**config.mk**
```make
export PLATFORM = ihp-sg13g2
export DESIGN_NAME = fetch_unit
export DESIGN_NICKNAME = d
export VERILOG_FILES = /design/src/rtl/fetch_unit.sv
export SDC_FILE = /design/constraint.sdc
export NUM_CORES = 1
export LEC_CHECK = 0
export ABC_AREA = 1
export BUFFER_PORTS_ARGS = -buffer_cell sg13g2_buf_2
export CORE_MARGIN = 30
export CORE_UTILIZATION = 30
export CTS_CLUSTER_DIAMETER = 60
export CTS_CLUSTER_SIZE = 5
export DETAILED_ROUTE_END_ITERATION = 10
export GPL_TIMING_DRIVEN = 0
export PLACE_DENSITY_LB_ADDON = 0.12
export SYNTH_ARGS = -nofsm -noshare
export SYNTH_HDL_FRONTEND = slang
export SYNTH_SLANG_ARGS = --single-unit
```
**constraint.sdc**
```tcl
create_clock -name i_clk -period 2.56 [get_ports i_clk]
set_clock_uncertainty 0.15 [all_clocks]
set_input_delay 0.256 -clock i_clk [delete_from_list [all_inputs] [get_ports i_clk]]
set_output_delay 0.256 -clock i_clk [all_outputs]
set_load 0.05 [all_outputs]
```
**src/rtl/fetch_unit.sv**
```systemverilog
// Instruction-fetch stage: PC register, redirect mux, imem request/ready handshake,
// one-entry skid buffer and IF/ID register. Define FETCH_ALIGN_CHECK_EN to align redirects.
`timescale 1ns/1ps

module fetch_unit #(
  parameter int                ADDR_W   = 32,
  parameter int                DATA_W   = 32,
  parameter logic [ADDR_W-1:0] RESET_PC = '0,
  parameter int                PC_STEP  = 4,
  parameter logic [DATA_W-1:0] NOP_WORD = '0
) (
  input  logic              i_clk,
  input  logic              i_rst_n,
  input  logic              i_pcsrc,
  input  logic [ADDR_W-1:0] i_branch_addr,
  input  logic              i_stall,
  input  logic              i_flush,
  output logic              o_imem_req,
  output logic [ADDR_W-1:0] o_imem_addr,
  input  logic              i_imem_ready,
  input  logic [DATA_W-1:0] i_imem_rdata,
  output logic [ADDR_W-1:0] o_next_pc,
  output logic [DATA_W-1:0] o_data,
  output logic              o_valid,
  output logic              o_misalign
);

  typedef enum logic {S_FETCH, S_HOLD} state_t;

  typedef struct packed {
    logic              valid;
    logic [ADDR_W-1:0] next_pc;
    logic [DATA_W-1:0] data;
  } ifid_t;

  typedef struct packed {
    logic [ADDR_W-1:0] next_pc;
    logic [DATA_W-1:0] data;
  } skid_t;

  localparam logic [ADDR_W-1:0] STEP        = ADDR_W'(PC_STEP);
  localparam ifid_t             IFID_BUBBLE = '{valid: 1'b0, next_pc: '0, data: NOP_WORD};

  state_t            state_q, state_d;
  logic [ADDR_W-1:0] pc_q, pc_d;
  logic [ADDR_W-1:0] pc_inc;
  logic [ADDR_W-1:0] redirect_pc;
  skid_t             skid_q, skid_d;
  ifid_t             ifid_q, ifid_d;
  logic              handshake;
  logic              stall_eff;

  assign o_imem_req  = (state_q == S_FETCH);
  assign o_imem_addr = pc_q;
  assign handshake   = o_imem_req & i_imem_ready;
  // A flush releases the stall for PC and FSM purposes; only IF/ID is bubbled.
  assign stall_eff   = i_stall & ~i_flush;
  assign pc_inc      = pc_q + STEP;

`ifdef FETCH_ALIGN_CHECK_EN
  localparam logic [ADDR_W-1:0] LOW_MASK = ADDR_W'(PC_STEP - 1);

  logic misalign_q;

  assign redirect_pc = i_branch_addr & ~LOW_MASK;

  always_ff @(posedge i_clk or negedge i_rst_n) begin
    if (!i_rst_n) misalign_q <= 1'b0;
    else          misalign_q <= i_pcsrc & (|(i_branch_addr & LOW_MASK));
  end

  assign o_misalign = misalign_q;
`else
  assign redirect_pc = i_branch_addr;
  assign o_misalign  = 1'b0;
`endif

  always_comb begin
    // NOTE: every next-state variable gets a default first so no path infers a latch.
    state_d = state_q;
    pc_d    = pc_q;
    skid_d  = skid_q;
    ifid_d  = ifid_q;

    if (i_pcsrc) begin
      pc_d    = redirect_pc;
      state_d = S_FETCH;
      ifid_d  = IFID_BUBBLE;
    end else begin
      unique case (state_q)
        S_FETCH: begin
          if (handshake && stall_eff) begin
            skid_d  = '{next_pc: pc_inc, data: i_imem_rdata};
            state_d = S_HOLD;
          end else if (handshake) begin
            pc_d   = pc_inc;
            ifid_d = i_flush ? IFID_BUBBLE
                             : '{valid: 1'b1, next_pc: pc_inc, data: i_imem_rdata};
          end else if (i_flush || !i_stall) begin
            ifid_d = IFID_BUBBLE;
          end
        end
        S_HOLD: begin
          // The skid word was fetched from the held PC, so releasing advances it.
          if (!stall_eff) begin
            pc_d    = pc_inc;
            state_d = S_FETCH;
            ifid_d  = i_flush ? IFID_BUBBLE
                              : '{valid: 1'b1, next_pc: skid_q.next_pc, data: skid_q.data};
          end
        end
      endcase
    end
  end

  always_ff @(posedge i_clk or negedge i_rst_n) begin
    // NOTE: sequential state uses non-blocking assignments so every register samples pre-edge values.
    if (!i_rst_n) begin
      state_q <= S_FETCH;
      pc_q    <= RESET_PC;
      skid_q  <= '0;
      ifid_q  <= IFID_BUBBLE;
    end else begin
      state_q <= state_d;
      pc_q    <= pc_d;
      skid_q  <= skid_d;
      ifid_q  <= ifid_d;
    end
  end

  assign o_valid   = ifid_q.valid;
  assign o_next_pc = ifid_q.next_pc;
  assign o_data    = ifid_q.data;

endmodule
```
==> results.md <==
* Status: complete, but fails checks
* Failing checks: max-fanout violations
* Largest family of logic cells by synthesized area: compound AO/OA/AOI/OAI gates
* RSZ-0062 raised after global routing: yes
* Initial DRC Count at 318
* Worst hold path type: in2reg
* CTS tree: done
* Cts bufs inserted at 49
* Tap Cells at 0
* GRT Overall Usage at 0.0706
* Worst path max stage delay at 210 ps
* VDD IR-drop max at 0.00441 V
* Die W at 271 um
* DRC at 0
* Final TNS setup at 0 ps
* Count leader, synth: dfrbpq_1
* DP HPWL at 30500 um
* Yosys top cell area share at 0.597
* Required time worst endpoint at 2650 ps
* Mapped Cells at 759
* Cell Pwr Density at 421 nW/um^2
* Port Buffers at 166
* Share of layout cells above drive strength 1 at 0.210
* CP arrival at 2520 ps
* Final Cycle Share at 0.948
* Setup CP Type: reg2reg
* Area leader, netlist: dfrbpq_1
* Initial antenna violation count at 0
* Num rows at 55
* First-pass GRT wire length at 56900 um
* Setup-failing EPs final at 0
* I/O pin count at 169
* R2R Setup Slk at 130 ps
* CP Depth at 17
* Chip height at 271 um
* Max_slew headroom at 0.803
* Grt ovf at 0
* Power, Total at 7650 uW
* Delay-heaviest family, CP: simple AND/OR/NAND/NOR gates
* Critical path's slowest cell: dfrbpq_2
* Initial Utilization at 0.304
* Diodes inserted at 0
* Achievable Freq at 0.412 GHz
* Hold slack at 25.7 ps
* Ys Warns at 1
* Via Count at 6773
* Clock Pin Slew Worst Setup and Hold Paths at 30 ps
* Synth area leaders: dfrbpq_1, a22oi_1, nand2_1
* Mapped Avg Cell Area at 17.5 sq um
* R2r endpoint: o_next_pc[30]
* FF+latch count, synth at 162
* Metal2 WL at 19200 um
* Simple-gate portion of the synthesized area at 0.126
* Worst path most repeated cell: nor3_2
* Crit path time final at 2430 ps
* XOR/XNOR Fraction of Synth Area at 0.00327
* Unique masters post-synth at 22
* Final nets at 1211
* Worst r2r src: o_imem_addr[4]
* Leakage at 1.72 uW
* Slew of the pin with the lowest slew margin at 493 ps
* Crit path from: o_imem_addr[4]
* Die area at 73200 sq um
* Clock root cell: buf_8
* Top_reg_cell synth: dfrbpq_1
* Cell Area, Synth at 13300 sq um
* Length of routed Metal4 wiring at 566 um
* Register area share after synthesis at 0.597
* Core ar. at 43700 sq um
* Synthesis-to-layout area growth at 36.4%
* CP startpoint kind: flop
* FF-to-FF path depth at 17
* Clock insertion delay at the later pin of the skew report at 370 ps
* Post-synth top cells: dfrbpq_1, nand2_1, a22oi_1
* Number of global-route vias before repair at 7385
* Critical path cell sequence: inv_2 -> nor3_2 -> nand4_1 -> buf_2 -> nor3_2 -> nand4_1 -> buf_4 -> nor3_2 -> nand4_1 -> nor3_2 -> nand3_1 -> nor3_2 -> buf_1 -> nand3_1 -> nand2_2 -> nand3_1 -> a21oi_1
* Worst Path Buf+Inv at 4
* Metal3 wire length at 19700 um
* Syn Nets at 829
* First-pass iteration count of the detailed router at 4
* Clk sinks at 162
* # H-tree levels at 5
* Via density at 5.94
* Worst-path maximum fanout at 4
* GPL Wtd Cong at 0.547
* Deepest clock path buffer count at 3
* MaxCap Viol Count at 0
* CP endpoint: o_next_pc[30]
* Max-fanout violation count at 1
* Max-slew violations at 0
* Compound-gate portion of the synthesized area at 0.166
* Post-synthesis mux area share at 0.0464
* Layout Utilization at 0.415
* Hold Fails Final Rpt at 0
* Routed WL at 39400 um
* Critical Path End Type: flop
* Largest net degree at the start of global routing at 17
* Wire per inst at 34.6 um
* Routed Antenna Nets at 0
==> tightest hold or removal path, stage by stage <==
cell	delay, ps
buf_2	60
a21oi_1	120
a22oi_1	70
==> how the worst min path moves through the flow <==
| stage | slack [ps] | depth (start not counted) | startpoint | end |
|---|---|---|---|---|
| after floorplan | 120 | 2 | skid_q[49] | skid_q[49] |
| after global placement | 130 | 2 | o_data[24] | o_data[24] |
| after detailed placement | 130 | 2 | o_data[10] | o_data[10] |
| after CTS | 10 | 4 | i_branch_addr[5] | o_imem_addr[5] |
| after global routing | 4 | 4 | i_branch_addr[5] | o_imem_addr[5] |
| final | 30 | 3 | i_branch_addr[27] | o_imem_addr[27] |
==> flip-flops by register name, indices dropped and copies added (netlist names) <==
| register | count |
|---|---|
| skid_q | 64 |
| o_data | 32 |
| o_imem_addr | 32 |
| o_next_pc | 32 |
| o_valid | 1 |
| state_q | 1 |
==> final cells by class <==
type	count	area, sq um
clock inverter	2	10.9
timing repair buffer	331	3320
inverter	80	441
tie	1	7.26
buffer	51	385
sequential	162	7940
fill	2699	25600
clock buffer	49	1500
multi-input combinational	465	4550
==> cells by family after synthesis <==
logic type             count (synthesis)
AO/OA/AOI/OAI                        226
XOR/XNOR                               3
buffers and inverters                131
flip-flops                           162
multiplexers                          34
other                                  1
AND/OR/NAND/NOR                      202
==> placed cells by master, fill, tap and decap left out, types with 16 or more instances in the layout <==
| cell type | n |
|---|---|
| a21oi_1 | 66 |
| a22oi_1 | 85 |
| buf_1 | 143 |
| buf_16 | 16 |
| buf_2 | 170 |
| buf_8 | 33 |
| dfrbpq_1 | 159 |
| dlygate4sd3_1 | 66 |
| inv_1 | 79 |
| mux2_1 | 34 |
| nand2_1 | 106 |
| nand2b_1 | 21 |
| nand3_1 | 31 |
| nor2_1 | 19 |
| o21ai_1 | 74 |
==> stage by stage <==
step / area, sq um / cells / worst slack (ps)
floorplan: 13300 / 759 / 109
global placement: 14800 / 925 / -334
detailed placement: 15400 / 1002 / -392
CTS: 18100 / 1134 / -14.0
global route: 18200 / 1141 / -81.5
finish: 18200 / 1141 / 132
==> where the power goes <==
part           internal (uW)  switching, uW
Combinational            348            578
Clock                   1850            861
Sequential              3880            128
Total                   6080           1570
==> repair_timing <==
action,4_1_cts,5_1_grt
hold buffers,66,0
gates resized for setup,3,6
pin swaps,12,12
setup buffers,15,7
endpoints found under the hold margin,96,0
endpoints found under the setup margin,24,40
==> routing by layer <==
layer	vias to the layer above	track usage	part of all wire
Metal2	3179	0.157	0.49
Metal1	3518	-	-
Metal4	0	0	0.014
Metal3	76	0.128	0.50
Metal5	-	0	0
No activity file was read; power rests on OpenSTA's default activity.
